File: src/rtl/ram_burst_ctrl.sv
// ram_burst_ctrl
// Request-driven burst sequencer for the 4x8 RAM (two 2x8 halves). Accepts
// 1-4 beat read/write bursts over valid/ready, drives the RAM R_W/ADDR/DATA_IN
// pins, and captures combinational RAM read data into a backpressured output
// register. Burst addresses wrap modulo 2^AW.
//
// Optional feature: define RAM_BURST_WRITE_VERIFY_EN to read back every
// written beat for one cycle (VERIFY) and flag mismatches on o_verify_err.
// With the macro undefined there is no VERIFY state and o_verify_err is 0.
module ram_burst_ctrl #(
   parameter int AW = 2,
   parameter int DW = 8
) (
   input  logic          i_clk,
   input  logic          i_clr,
   input  logic          i_req_valid,
   output logic          o_req_ready,
   input  logic          i_req_write,
   input  logic [AW-1:0] i_req_addr,
   input  logic [1:0]    i_req_len,
   input  logic          i_wdata_valid,
   output logic          o_wdata_ready,
   input  logic [DW-1:0] i_wdata,
   output logic          o_rdata_valid,
   input  logic          i_rdata_ready,
   output logic [DW-1:0] o_rdata,
   output logic          o_done,
   output logic          o_verify_err,
   output logic          o_ram_rw,
   output logic [AW-1:0] o_ram_addr,
   output logic [DW-1:0] o_ram_din,
   input  logic [DW-1:0] i_ram_dout
);

`ifdef RAM_BURST_WRITE_VERIFY_EN
   typedef enum logic [1:0] {
      S_IDLE   = 2'd0,
      S_WRITE  = 2'd1,
      S_READ   = 2'd2,
      S_VERIFY = 2'd3
   } state_t;
`else
   typedef enum logic [1:0] {
      S_IDLE  = 2'd0,
      S_WRITE = 2'd1,
      S_READ  = 2'd2
   } state_t;
`endif

   state_t        r_state;
   logic [AW-1:0] r_cur_addr;
   logic [1:0]    r_remain;       // beats left after the current one
   logic [DW-1:0] r_rdata;
   logic          r_rdata_valid;
   logic          r_done;
`ifdef RAM_BURST_WRITE_VERIFY_EN
   logic          r_verify_err;
   logic [DW-1:0] r_wbeat;        // copy of the beat just written, for readback
`endif

   logic          w_req_fire;
   logic          w_capture;
   logic          w_last;
   logic [AW-1:0] w_addr_nxt;

   // A pending read beat blocks new requests so the output register never
   // has to hold beats from two bursts.
   assign o_req_ready   = (r_state == S_IDLE) && !r_rdata_valid;
   assign w_req_fire    = i_req_valid && o_req_ready;

   // CLR gates the write strobe so a reset mid-burst stops writes that same edge.
   assign o_wdata_ready = (r_state == S_WRITE) && !i_clr;
   assign o_ram_rw      = o_wdata_ready && i_wdata_valid;
   assign o_ram_addr    = (r_state == S_IDLE) ? '0 : r_cur_addr;
   assign o_ram_din     = (r_state == S_WRITE) ? i_wdata : '0;

   assign w_capture     = (r_state == S_READ) && (!r_rdata_valid || i_rdata_ready);
   assign w_last        = (r_remain == 2'd0);
   assign w_addr_nxt    = r_cur_addr + 1'b1;

   assign o_rdata_valid = r_rdata_valid;
   assign o_rdata       = r_rdata;
   assign o_done        = r_done;
`ifdef RAM_BURST_WRITE_VERIFY_EN
   assign o_verify_err  = r_verify_err;
`else
   assign o_verify_err  = 1'b0;
`endif

   // Burst sequencer: request capture, beat counting, read capture, done pulse.
   always_ff @(posedge i_clk) begin
      if (i_clr) begin
         r_state       <= S_IDLE;
         r_cur_addr    <= '0;
         r_remain      <= 2'd0;
         r_rdata       <= '0;
         r_rdata_valid <= 1'b0;
         r_done        <= 1'b0;
`ifdef RAM_BURST_WRITE_VERIFY_EN
         r_verify_err  <= 1'b0;
         r_wbeat       <= '0;
`endif
      end else begin
         r_done <= 1'b0;
         // Consumer drain; a capture below in the same cycle overrides this.
         if (r_rdata_valid && i_rdata_ready)
            r_rdata_valid <= 1'b0;

         case (r_state)
            S_IDLE: begin
               if (w_req_fire) begin
                  r_cur_addr <= i_req_addr;
                  r_remain   <= i_req_len;
                  r_state    <= i_req_write ? S_WRITE : S_READ;
`ifdef RAM_BURST_WRITE_VERIFY_EN
                  r_verify_err <= 1'b0;
`endif
               end
            end

            S_WRITE: begin
               if (i_wdata_valid) begin
`ifdef RAM_BURST_WRITE_VERIFY_EN
                  // Hold the address; VERIFY reads it back before advancing.
                  r_wbeat <= i_wdata;
                  r_state <= S_VERIFY;
`else
                  r_cur_addr <= w_addr_nxt;
                  if (w_last) begin
                     r_state <= S_IDLE;
                     r_done  <= 1'b1;
                  end else begin
                     r_remain <= r_remain - 2'd1;
                  end
`endif
               end
            end

`ifdef RAM_BURST_WRITE_VERIFY_EN
            S_VERIFY: begin
               if (i_ram_dout != r_wbeat)
                  r_verify_err <= 1'b1;
               r_cur_addr <= w_addr_nxt;
               if (w_last) begin
                  r_state <= S_IDLE;
                  r_done  <= 1'b1;
               end else begin
                  r_remain <= r_remain - 2'd1;
                  r_state  <= S_WRITE;
               end
            end
`endif

            S_READ: begin
               if (w_capture) begin
                  r_rdata       <= i_ram_dout;
                  r_rdata_valid <= 1'b1;
                  r_cur_addr    <= w_addr_nxt;
                  if (w_last) begin
                     r_state <= S_IDLE;
                     r_done  <= 1'b1;
                  end else begin
                     r_remain <= r_remain - 2'd1;
                  end
               end
            end

            default: r_state <= S_IDLE;
         endcase
      end
   end

endmodule

File: config.mk
export PLATFORM = ihp-sg13g2
export DESIGN_NAME = ram_burst_ctrl
export DESIGN_NICKNAME = d
export VERILOG_FILES = /design/src/rtl/ram_burst_ctrl.sv
export SDC_FILE = /design/constraint.sdc
export NUM_CORES = 1
export LEC_CHECK = 0
export ABC_AREA = 1
export BUFFER_PORTS_ARGS = -buffer_cell sg13g2_buf_2
export CORE_UTILIZATION = 43
export CTS_CLUSTER_DIAMETER = 40
export DETAILED_ROUTE_END_ITERATION = 8
export GPL_TIMING_DRIVEN = 0
export PLACE_DENSITY = 0.87
export SYNTH_ARGS = -nofsm -noshare
export SYNTH_HDL_FRONTEND = slang
export SYNTH_SLANG_ARGS = --single-unit
File: constraint.sdc
create_clock -name i_clk -period 0.9 [get_ports i_clk]
set_input_delay 0.135 -clock i_clk [delete_from_list [all_inputs] [get_ports i_clk]]
set_output_delay 0.135 -clock i_clk [all_outputs]
set_load 0.02 [all_outputs]
Word level (Yosys, flattened, before mapping). Index checks and enable logic that the tools add are counted.

Bits in registers: 16. Bits in latches: 0. Bits in writable memories: 0. Bits in read-only memories: 0. Input bits: 26. Word-level logic and storage cells: 52. Memories kept: 0.

$add $sub $neg: 2. Multipliers: 0. Div/mod/pow operators: 0. Magnitude comparators: 0. Equality and inequality tests: 5. Shift operators: 0. Muxes and demuxes: 24. Bitwise gates (word level): 0. Reductions and logical operators: 15.

Operators by type and width (number): $mux 2 (13); $pmux 2 s3 (3); $mux 8 (1); $logic_and 1x1->1 (6); $mux 1 (6); $ne 2x2->1 const B (3); $logic_not 2->1 (2); $reduce_and 4->1 (1); $reduce_and 3->1 (1); $reduce_bool 3->1 (1); $add 2x1->2 const B (1); $eq 2x1->1 const B (1); $eq 2x2->1 const B (1); $logic_not 1->1 (2); $pmux 1 s2 (1); $reduce_and 2->1 (1); $sub 2x1->2 const B (1); $logic_or 1x1->1 (1).

Logic depth before layout (Yosys ltp). Gate-level depths: netlist (run 1).

Depth after elaboration: 5. Gate-level depth with buffers: 8. Mapped depth without buffers: 8.

Worst setup path before layout (run 1). OpenSTA, ideal clock, no wires.

Kind: register to output. Start: reg r_state[0]. End: out o_ram_rw. Data arrival time: 711 ps. Required time: 765 ps. Slack: 54 ps. Stages on the path, launching flop included: 4. Buffers on the path: 1. Cells stage by stage: dfrbpq_1 > nand2_1 > buf_1 > nor3_1.

Cells in the longest elaborated chain, start to end: 3.

RTL lines: start: declaration (RTL line 50) `state_t r_state;`; start signal: assignment (RTL line 114) `r_state <= i_req_write ? S_WRITE : S_READ;`; $eq 2x1->1 (RTL line 72) `assign o_wdata_ready = (r_state == S_WRITE) && !i_clr;`; $logic_and 1x1->1 (RTL line 72); $logic_and 1x1->1 (RTL line 73) `assign o_ram_rw = o_wdata_ready && i_wdata_valid;`; end: declaration (RTL line 29) `output logic o_ram_rw,`.

No other way between the ends.

Final worst setup path (run 1).
Start: reg r_state[0]. End: out o_ram_din[0].

Cells in the longest elaborated chain, start to end: 2.

RTL lines: $eq 2x1->1 (RTL line 75) `assign o_ram_din = (r_state == S_WRITE) ? i_wdata : '0;`; $mux 8 (RTL line 75); end: declaration (RTL line 31) `output logic [DW-1:0] o_ram_din,`.

No other way between the ends.

==> metrics.yaml, run 1 <==
run_status:
  status: "finished with violations"
  violations: "setup timing"
power:
  p_leak_uw: 0.0920
  comb_power_share_pct: 53.2
  powerDensity_nw_per_um2: 1350
  switching_share_pct: 34.8
  vdd_ir_drop_max_mv: 35.0
  p_seq_share_pct: 39.3
  p_int_uw: 2370
  pwr-share-clk_pct: 7.5
  p_switching_uw: 1260
placement:
  dpl_cell_area_sq_um: 2260
  dp_cells: 190
  portBuffers: 48
  gp_congestion: 0.521
  dp_hpwl_microns: 3310
detailed_routing:
  dr.pass1.iters: 4
  drtAntennaViolNets: 0
  drc: 0
  drt_iter0_markers: 50
  wire_per_inst_microns: 21.5
  vias: 1073
  wl_microns: 4530
  via_per_inst: 5.09
die:
  start_util_pct: 44.8
  core_area_sq_um: 3770
  die_w_microns: 97.7
  die_h_microns: 97.7
  tapCellCount: 0
  row_count: 16
  io_pins: 50
  design.die.area_sq_um: 9550
logic_synthesis:
  netlist_instances: 124
  synth_warnings: 1
  synth_cell_type_count: 22
  synthTopCellsByArea: "dfrbpq_1 46%, nand2_1 12%, a21oi_1 8.0%"
  synth_seq_area_share_pct: 46.4
  synth_seq_cells: 16
  syn-cell-area_sq_um: 1690
  synth.largest_area_cell: "dfrbpq_1"
  syn_area_per_cell_sq_um: 13.6
  synth_top_area_share_pct: 46.4
worst_hold_path:
  hold_path_class: "primary input to flip-flop"
  holdCritStartpoint: "i_ram_dout[7]"
finish:
  instances_no_fill: 211
  area_growth_pct: 59.4
  fin_nets: 239
  final_util_pct: 71.4
  drive_gt1_share_pct: 42.7
  antenna_cells: 0
  stdcell_area_sq_um: 2700
  fill_cells: 179
grt:
  grt_remaining_overflow: 0
  grtUsageTotal_pct: 6.37
  grt_pass1_wl_microns: 6500
  grt_max_degree: 9
  grt_pass1_vias: 991
  antenna_found_initial: 0
clock_network:
  cts_root_buffer: "buf_2"
  clock_sinks: 16
  htreeDepth: 2
  ctsLongestPathBuffers: 2
  cts_tree: "built"
  clk_latency_ns: 0.18
  clkTransAtPathRegs_ns: 0.05
  numCtsBuffers: 5
setup_path:
  timing.rr.start: "r_state[1]"
  startpoint: "r_state[0]"
  arrival_ns: 0.82
  endpoint_kind: "primary output"
  critPathLaunchType: "flip-flop"
  critPathKind: "flip-flop to primary output"
  worstPathMaxFanout: 8
  cp.required_ns: 0.76
sta:
  worst_hold_slack_ns: 0.106
  fin_ws_ns: -0.0593
  timing.final.crit_period_ns: 0.959
  slew_headroom_pct: 91.8
  rsz0062_at_grt: "yes"
  period_share_pct: 107
  maxSlewViolCount: 0
  setup_tns_ns: -0.830
  max_freq_mhz: 1040
  finalSetupViolCount: 22
  drv_fanout: 0
  final.setup_skew_ns: 0.00478
  tightest_slew_ns: 0.206
  finalHoldViolations: 0
job:
  maxCapViolCount: 0
==> sequential cells by signal, indices dropped and copies added (netlist names) <==
| name | cells |
|---|---|
| o_done | 1 |
| o_rdata | 8 |
| o_rdata_valid | 1 |
| r_cur_addr | 2 |
| r_remain | 2 |
| r_state | 2 |
==> per-layer routing <==
metal / share of wire [%] / wire (microns) / GRT usage (%) / up-vias
Metal1: - / - / - / 559
Metal2: 51 / 2300 / 16.4 / 480
Metal3: 45 / 2050 / 9.83 / 34
Metal4: 3.8 / 172 / 0.105 / 0
Metal5: 0 / 0 / 0 / -
==> metrics by stage <==
step	total power (uW)	setup slack, ns
global placement	2680	-0.0404
finish	3630	-0.0593
global route	3860	-0.138
CTS	3240	-0.0497
detailed placement	2750	-0.249
floorplan	2310	0.0540
==> cell usage after synthesis <==
cell / number
tielo: 1
a21oi_2: 1
nor3_1: 2
a21oi_1: 15
buf_2: 1
tiehi: 1
nor2b_1: 11
inv_2: 1
nor3_2: 1
nand2b_1: 1
inv_4: 1
nand2_1: 27
nor2_2: 2
inv_1: 16
nor2_1: 4
nand2_2: 1
buf_1: 2
xnor2_1: 3
buf_8: 1
dfrbpq_1: 16
o21ai_1: 11
nand3_1: 5
==> critical path: stages (launching register included) <==
cell and delay (ns):
dfrbpq_2 0.23, nand2_2 0.08, buf_8 0.10, buf_16 0.08, nor2b_1 0.05, buf_2 0.11
==> cell families after synthesis <==
group	share of synthesized area [%]
compound gates	14.8
buf+inv	9.01
other cells	0.858
flops	46.4
xor+xnor	2.58
simple gates	26.4
==> cells in the final DEF (no fill, tap or decap), types with 5 or more instances in the layout <==
master	instances
a21oi_1	10
a21oi_2	6
buf_1	12
buf_2	55
buf_8	6
dfrbpq_1	14
inv_1	15
nand2_1	23
nand2_2	5
nand3_1	5
nor2b_1	6
nor2b_2	5
o21ai_1	11
tiehi	16
==> final cells by class <==
cell class | count | area [sq um] | area share, %
Buffer | 4 | 63.5 | 2.36
Clock buffer | 5 | 45.4 | 1.68
Inverter | 18 | 111 | 4.10
Multi-Input combinational cell | 84 | 811 | 30.1
Sequential cell | 16 | 787 | 29.2
Tie cell | 17 | 123 | 4.58
Timing Repair Buffer | 67 | 755 | 28.0
==> repair_timing <==
| item | CTS | global route |
|---|---|---|
| resized for setup | 14 | 26 |
| hold buffers | 0 | 0 |
| endpoints found under the setup margin | 24 | 27 |
| pin swaps | 2 | 15 |
| setup buffers | 7 | 9 |
==> power groups by stage <==
stage / sequential (uW) / combinational [uW] / clock (uW)
after floorplan: 1490 / 811 / 0
after global placement: 1440 / 1240 / 0
after detailed placement: 1450 / 1300 / 0
after CTS: 1430 / 1530 / 279
after global routing: 1450 / 2100 / 307
final: 1430 / 1930 / 271
==> worst paths after layout <==
kind / end / depth (start not counted) / slack [ns]
worst max-delay path: o_ram_din[0] / 5 / -0.06
worst min-delay path: o_rdata[7] / 3 / 0.11
worst max register to register: o_rdata[4] / 7 / -0.05
worst min register to register: r_remain[1] / 2 / 0.34
No activity file was read; power rests on OpenSTA's default activity.
==> inputs of run 2 (changes only) <==
==> constraint.sdc (replaced) <==
create_clock -name i_clk -period 0.9 [get_ports i_clk]
set_input_delay 0.045 -clock i_clk [delete_from_list [all_inputs] [get_ports i_clk]]
set_output_delay 0.045 -clock i_clk [all_outputs]
set_load 0.02 [all_outputs]
==> run 2 against run 1 <==
Effect of this change: the run still ends with setup timing unresolved; cell count decreased by 1.4%; clock skew increased by 0.0012 ns; routed wire length decreased by 3.1%; global-route usage about the same; non-clock buffer count decreased by 3; sequential power about the same; power decreased by 2.9%; count of clock-buffer cells in the layout unchanged; combinational power decreased by 6%; maximum frequency increased by 2.5%.
==> metrics.yaml, run 2 (synthesis results as in run 1) <==
clock_network:
  ctsLongestPathBuffers: 2  # unchanged
  htreeDepth: 2  # unchanged
  clk_latency_ns: 0.19  # was 0.18 ns
  cts_tree: "built"  # unchanged
  clkTransAtPathRegs_ns: 0.06  # was 0.05 ns
  cts_root_buffer: "buf_2"  # unchanged
  clock_sinks: 16  # unchanged
  numCtsBuffers: 5  # unchanged
run_status:
  violations: "setup timing"  # unchanged
  status: "finished with violations"  # unchanged
sta:
  timing.final.crit_period_ns: 0.936  # was 0.959 ns
  worst_hold_slack_ns: 0.00866  # was 0.106 ns
  max_freq_mhz: 1070  # was 1040 MHz
  finalSetupViolCount: 16  # was 22
  maxSlewViolCount: 0  # unchanged
  final.setup_skew_ns: 0.00598  # was 0.00478 ns
  finalHoldViolations: 0  # unchanged
  drv_fanout: 0  # unchanged
  slew_headroom_pct: 90.3  # was 91.8%
  period_share_pct: 104  # was 107%
  fin_ws_ns: -0.0357  # was -0.0593 ns
  rsz0062_at_grt: "yes"  # unchanged
  tightest_slew_ns: 0.242  # was 0.206 ns
setup_path:
  arrival_ns: 1.00  # was 0.82 ns
  startpoint: "r_state[1]"  # was r_state[0]
  critPathKind: "flip-flop to flip-flop"  # was flip-flop to primary output
  worstReg2RegEnd: "o_rdata[4]"  # unchanged
  worstPathMaxFanout: 5  # was 8
  r2r_slack_ns: -0.04  # was -0.05 ns
  ff2ff_path_depth: 7  # unchanged
  cp.required_ns: 0.97  # was 0.76 ns
  endpoint_kind: "flip-flop"  # was primary output
  critPathLaunchType: "flip-flop"  # unchanged
  timing.rr.start: "r_state[1]"  # unchanged
placement:
  portBuffers: 48  # unchanged
  gp_congestion: 0.521  # unchanged
  dp_hpwl_microns: 3310  # unchanged
die:
  die_w_microns: 97.7  # unchanged
  tapCellCount: 0  # unchanged
  io_pins: 50  # unchanged
  start_util_pct: 44.8  # unchanged
  die_h_microns: 97.7  # unchanged
  row_count: 16  # unchanged
  design.die.area_sq_um: 9550  # unchanged
  core_area_sq_um: 3770  # unchanged
finish:
  area_growth_pct: 55.5  # was 59.4%
  multi_input_area_sq_um: 798  # was 811 sq um
  final_util_pct: 69.7  # was 71.4%
  layout_commonest_cell: "buf_2"  # unchanged
  fill_cells: 185  # was 179
  mostFrequentLayoutCells: "54 x buf_2, 22 x nand2_1, 16 x tiehi"  # was 55 x buf_2, 23 x nand2_1, 16 x tiehi
  seqCellArea_sq_um: 787  # unchanged
  drive_gt1_share_pct: 41.8  # was 42.7%
  fin_nets: 236  # was 239
  largest_reg_flops: 8  # unchanged
  antenna_cells: 0  # unchanged
job:
  maxCapViolCount: 0  # unchanged
power:
  powerDensity_nw_per_um2: 1340  # was 1350 nW/um^2
  p_leak_uw: 0.0940  # was 0.0920 uW
  switching_share_pct: 35.2  # was 34.8%
  design_power_total_uw: 3530  # was 3630 uW
  p_seq_share_pct: 40.9  # was 39.3%
  p_switching_uw: 1240  # was 1260 uW
  p_int_uw: 2290  # was 2370 uW
  vdd_ir_drop_max_mv: 16.1  # was 35.0 mV
  comb_power_share_pct: 51.3  # was 53.2%
  pwr-share-clk_pct: 7.8  # was 7.5%
worst_hold_path:
  hold_path_end: "o_rdata[7]"  # unchanged
  holdCritStartpoint: "i_ram_dout[7]"  # unchanged
  hold_path_class: "primary input to flip-flop"  # unchanged
  holdPathStages: 3  # unchanged
grt:
  antenna_found_initial: 0  # unchanged
  grt_pass1_vias: 973  # was 991
  grt_max_degree: 9  # unchanged
  grt_pass1_wl_microns: 6470  # was 6500 microns
  grt_remaining_overflow: 0  # unchanged
  grtUsageTotal_pct: 6.34  # was 6.37%
detailed_routing:
  drc: 0  # unchanged
  wl_microns: 4390  # was 4530 microns
  wl_metal3_microns: 1970  # was 2050 microns
  dr.pass1.iters: 4  # unchanged
  wl_metal4_microns: 84  # was 172 microns
  drt_iter0_markers: 65  # was 50
  vias: 1003  # was 1073
  wire_per_inst_microns: 21.1  # was 21.5 microns
  wl_metal2_microns: 2340  # was 2300 microns
  via_per_inst: 4.82  # was 5.09
  drtAntennaViolNets: 0  # unchanged
## run 2: cell types whose count changed in the layout (fill, tap and decap cells not counted)
cell / before / now
a21oi_1: 10 / 13
nand2_1: 23 / 22
nand2_2: 5 / 6
a21oi_2: 6 / 3
buf_2: 55 / 54
buf_1: 12 / 10
buf_4: 0 / 1
buf_16: 3 / 2
## run 2: how the worst max path moves through the flow
| stage | end | slack [ns] | cells after the start |
|---|---|---|---|
| after CTS | o_ram_din[6] | -0.008 | 5 |
| after detailed placement | o_rdata[4] | -0.25 | 7 |
| final | o_rdata[4] | -0.04 | 7 |
| after global routing | r_remain[1] | -0.10 | 7 |
| after global placement | o_rdata[4] | -0.04 | 6 |
| after floorplan | o_rdata[4] | 0.06 | 6 |
## run 2: stage by stage
stage / setup TNS [ns] / area (sq um) / std cells / setup WS [ns]
6_report: -0.234 / 2630 / 208 / -0.0357
5_1_grt: -1.87 / 2630 / 208 / -0.105
4_1_cts: -0.0160 / 2470 / 203 / -0.00826
3_5_place_dp: -1.69 / 2260 / 190 / -0.249
3_3_place_gp: -0.146 / 2240 / 187 / -0.0404
2_1_floorplan: 0 / 1800 / 139 / 0.0641
## run 2: critical path: stages, from the launching register on
cell and delay (ns):
dfrbpq_2 0.22, buf_2 0.09, nand2_2 0.08, a21oi_2 0.12
buf_8 0.11, buf_16 0.07, o21ai_1 0.06, a21oi_1 0.07
## run 2: layer usage
layer / track usage (%) / vias to the layer above / share of wire, %
Metal5: 0 / - / 0
Metal4: 0 / 0 / 1.9
Metal3: 9.83 / 16 / 45
Metal2: 16.3 / 433 / 53
Metal1: - / 554 / -
## run 2: repair_timing
action / 4_1_cts / 5_1_grt
hold buffers: 0 / 0
pin swaps: 2 / 6
resized for setup: 18 / 17
setup endpoints to repair: 23 / 26
setup buffers: 8 / 5
## run 2: layout make-up
class | count | area share, %
multi-input combinational | 84 | 30.4
sequential | 16 | 30.0
timing repair buffer | 64 | 26.6
tie | 17 | 4.69
inverter | 18 | 4.21
buffer | 4 | 2.42
clock buffer | 5 | 1.73
## run 2: power groups by stage
stage               clock (uW)  combinational, uW  sequential [uW]
floorplan                    0                811             1490
global placement             0               1240             1440
detailed placement           0               1300             1450
CTS                        279               1560             1440
global route               311               1980             1460
finish                     276               1810             1440
==> inputs of run 3 (changes only) <==
- BUFFER_PORTS_ARGS: -buffer_cell sg13g2_buf_2 -> -buffer_cell sg13g2_buf_4
==> run 3 against run 2 <==
Effect of this change: the run still ends with setup timing unresolved; critical path depth stayed put; register-to-register slack hardly changed; combinational power grew 13%; final area increased by 12%; global-route usage grew 0.35 points; routed wire length increased by 7.4%; count of clock-buffer cells in the layout unchanged; clock skew increased by 0.0040 ns; maximum frequency up 0.30%; sequential power hardly changed; clock power is 3% lower; largest cell class is now buffers.
==> metrics.yaml, run 3 (synthesis results as in run 1) <==
grt:
  grt_pass1_wl_microns: 6800  # was 6470 microns
  antenna_found_initial: 0  # unchanged
  grtUsageTotal_pct: 6.68  # was 6.34%
  grt_max_degree: 9  # unchanged
  grt_remaining_overflow: 0  # unchanged
  grt_pass1_vias: 1048  # was 973
placement:
  portBuffers: 48  # unchanged
  place_ws_ns: -0.260  # was -0.249 ns
  gp_congestion: 0.505  # was 0.521
  dpl_cell_area_sq_um: 2520  # was 2260 sq um
  dp_hpwl_microns: 3460  # was 3310 microns
  dp_cells: 190  # unchanged
detailed_routing:
  vias: 1068  # was 1003
  drtAntennaViolNets: 0  # unchanged
  wl_metal4_microns: 139  # was 84 microns
  drc: 0  # unchanged
  dr.pass1.iters: 4  # unchanged
  wire_per_inst_microns: 22.1  # was 21.1 microns
  via_per_inst: 5.01  # was 4.82
  wl_metal3_microns: 2140  # was 1970 microns
  drt_iter0_markers: 36  # was 65
  wl_microns: 4710  # was 4390 microns
  wl_metal2_microns: 2420  # was 2340 microns
setup_path:
  cp.required_ns: 0.96  # was 0.97 ns
  path_delay_family: "compound AO/OA/AOI/OAI gates"  # was buffers and inverters
  worst-path-buf-inv: 3  # unchanged
  crit_chain: "inv_4 -> nand2_2 -> a21oi_2 -> buf_8 -> buf_16 -> o21ai_1 -> a21oi_1"  # was buf_2 -> nand2_2 -> a21oi_2 -> buf_8 -> buf_16 -> o21ai_1 -> a21oi_1
  worstPathMaxFanout: 8  # was 5
  cp_slowest_cell: "dfrbpq_2"  # unchanged
  critPathLaunchType: "flip-flop"  # unchanged
  critPathKind: "flip-flop to flip-flop"  # unchanged
  slowest_delay_ns: 0.23  # was 0.22 ns
  endpoint_kind: "flip-flop"  # unchanged
  arrival_ns: 0.99  # was 1.00 ns
die:
  start_util_pct: 44.8  # unchanged
  core_area_sq_um: 3770  # unchanged
  design.die.area_sq_um: 9550  # unchanged
  tapCellCount: 0  # unchanged
  row_count: 16  # unchanged
  die_h_microns: 97.7  # unchanged
  io_pins: 50  # unchanged
  die_w_microns: 97.7  # unchanged
finish:
  mostFrequentLayoutCells: "43 x buf_4, 21 x nand2_1, 16 x inv_1, 16 x tiehi, 14 x a21oi_1"  # was 54 x buf_2, 22 x nand2_1, 16 x tiehi
  layout_commonest_cell: "buf_4"  # was buf_2
  drive_gt1_share_pct: 43.2  # was 41.8%
  fin_nets: 241  # was 236
  area_growth_pct: 74.5  # was 55.5%
  fill_cells: 153  # was 185
  antenna_cells: 0  # unchanged
  final_util_pct: 78.2  # was 69.7%
  largest_reg_flops: 8  # unchanged
  instances_no_fill: 213  # was 208
  stdcell_area_sq_um: 2950  # was 2630 sq um
sta:
  final.setup_skew_ns: 0.00996  # was 0.00598 ns
  drv_fanout: 0  # unchanged
  finalHoldViolations: 0  # unchanged
  maxSlewViolCount: 0  # unchanged
  max_freq_mhz: 1070  # about the same
  period_share_pct: 104  # about the same
  finalSetupViolCount: 5  # was 16
  tightest_slew_ns: 0.175  # was 0.242 ns
  rsz0062_at_grt: "yes"  # unchanged
  timing.final.crit_period_ns: 0.933  # was 0.936 ns
  fin_ws_ns: -0.0328  # was -0.0357 ns
  slew_headroom_pct: 93.0  # was 90.3%
power:
  powerDensity_nw_per_um2: 1280  # was 1340 nW/um^2
  vdd_ir_drop_max_mv: 14.3  # was 16.1 mV
  design_power_total_uw: 3770  # was 3530 uW
  p_leak_uw: 0.0837  # was 0.0940 uW
clock_network:
  clkTransAtPathRegs_ns: 0.06  # about the same
  clock_sinks: 16  # unchanged
  numCtsBuffers: 5  # unchanged
  cts_tree: "built"  # unchanged
  cts_root_buffer: "buf_2"  # unchanged
  clk_latency_ns: 0.18  # was 0.19 ns
  ctsLongestPathBuffers: 2  # unchanged
  htreeDepth: 2  # unchanged
run_status:
  status: "finished with violations"  # unchanged
  violations: "setup timing"  # unchanged
job:
  maxCapViolCount: 0  # unchanged
worst_hold_path:
  hold_path_class: "primary input to flip-flop"  # unchanged
## run 3: changes by cell type in the layout (fill, tap and decap cells not counted), sizes merged
cell,previous run,this run
buf,73,78
## run 3: final cells by class
cell class / count / area (sq um) / share of cell area [%]
flip-flops and latches: 16 / 789 / 26.8
repair buffers: 69 / 1010 / 34.3
plain buffers: 4 / 63.5 / 2.15
multi-input cells: 84 / 807 / 27.4
clock buffers: 5 / 45.4 / 1.54
inverters: 18 / 109 / 3.69
tie cells: 17 / 123 / 4.18
## run 3: layer usage
layer	up-vias	global-route usage (%)	part of all wire, %
Metal1	560	-	-
Metal2	473	17.1	51
Metal3	33	10.5	45
Metal4	2	0	3.0
Metal5	-	0	0.25
## run 3: timing repair
action | CTS | global route
cloned | 0 | 0
hold buffers | 0 | 0
setup endpoints to repair | 24 | 26
resized for setup | 14 | 31
setup buffers | 10 | 8
pin swaps | 4 | 6
## run 3: tightest hold or removal path: cells and delay by family
kind | cells | cell delay [ns]
buffers and inverters | 2 | 0.09
AO/OA/AOI/OAI | 1 | 0.04
## run 3: final timing paths
path	from	to	slack [ns]	cells past startpoint
setup / recovery	r_state[0]	o_rdata[4]	-0.03	7
hold reg to reg	r_cur_addr[1]	r_cur_addr[1]	0.34	2
hold / removal	i_ram_dout[2]	o_rdata[2]	0.02	3
setup reg to reg	r_state[0]	o_rdata[4]	-0.03	7
## run 3: power by group
group	internal, uW	switching [uW]	total [uW]
Clock	110	159	269
Combinational	1060	978	2040
Sequential	1310	151	1460
## run 3: stage by stage
| stage | hold slack [ns] | setup TNS, ns |
|---|---|---|
| finish | 0.0242 | -0.0914 |
| global route | 0.00397 | -1.23 |
| detailed placement | 0.214 | -1.82 |
| CTS | 0.0160 | -0.0747 |
| global placement | 0.209 | -0.149 |
| floorplan | 0.0977 | 0 |
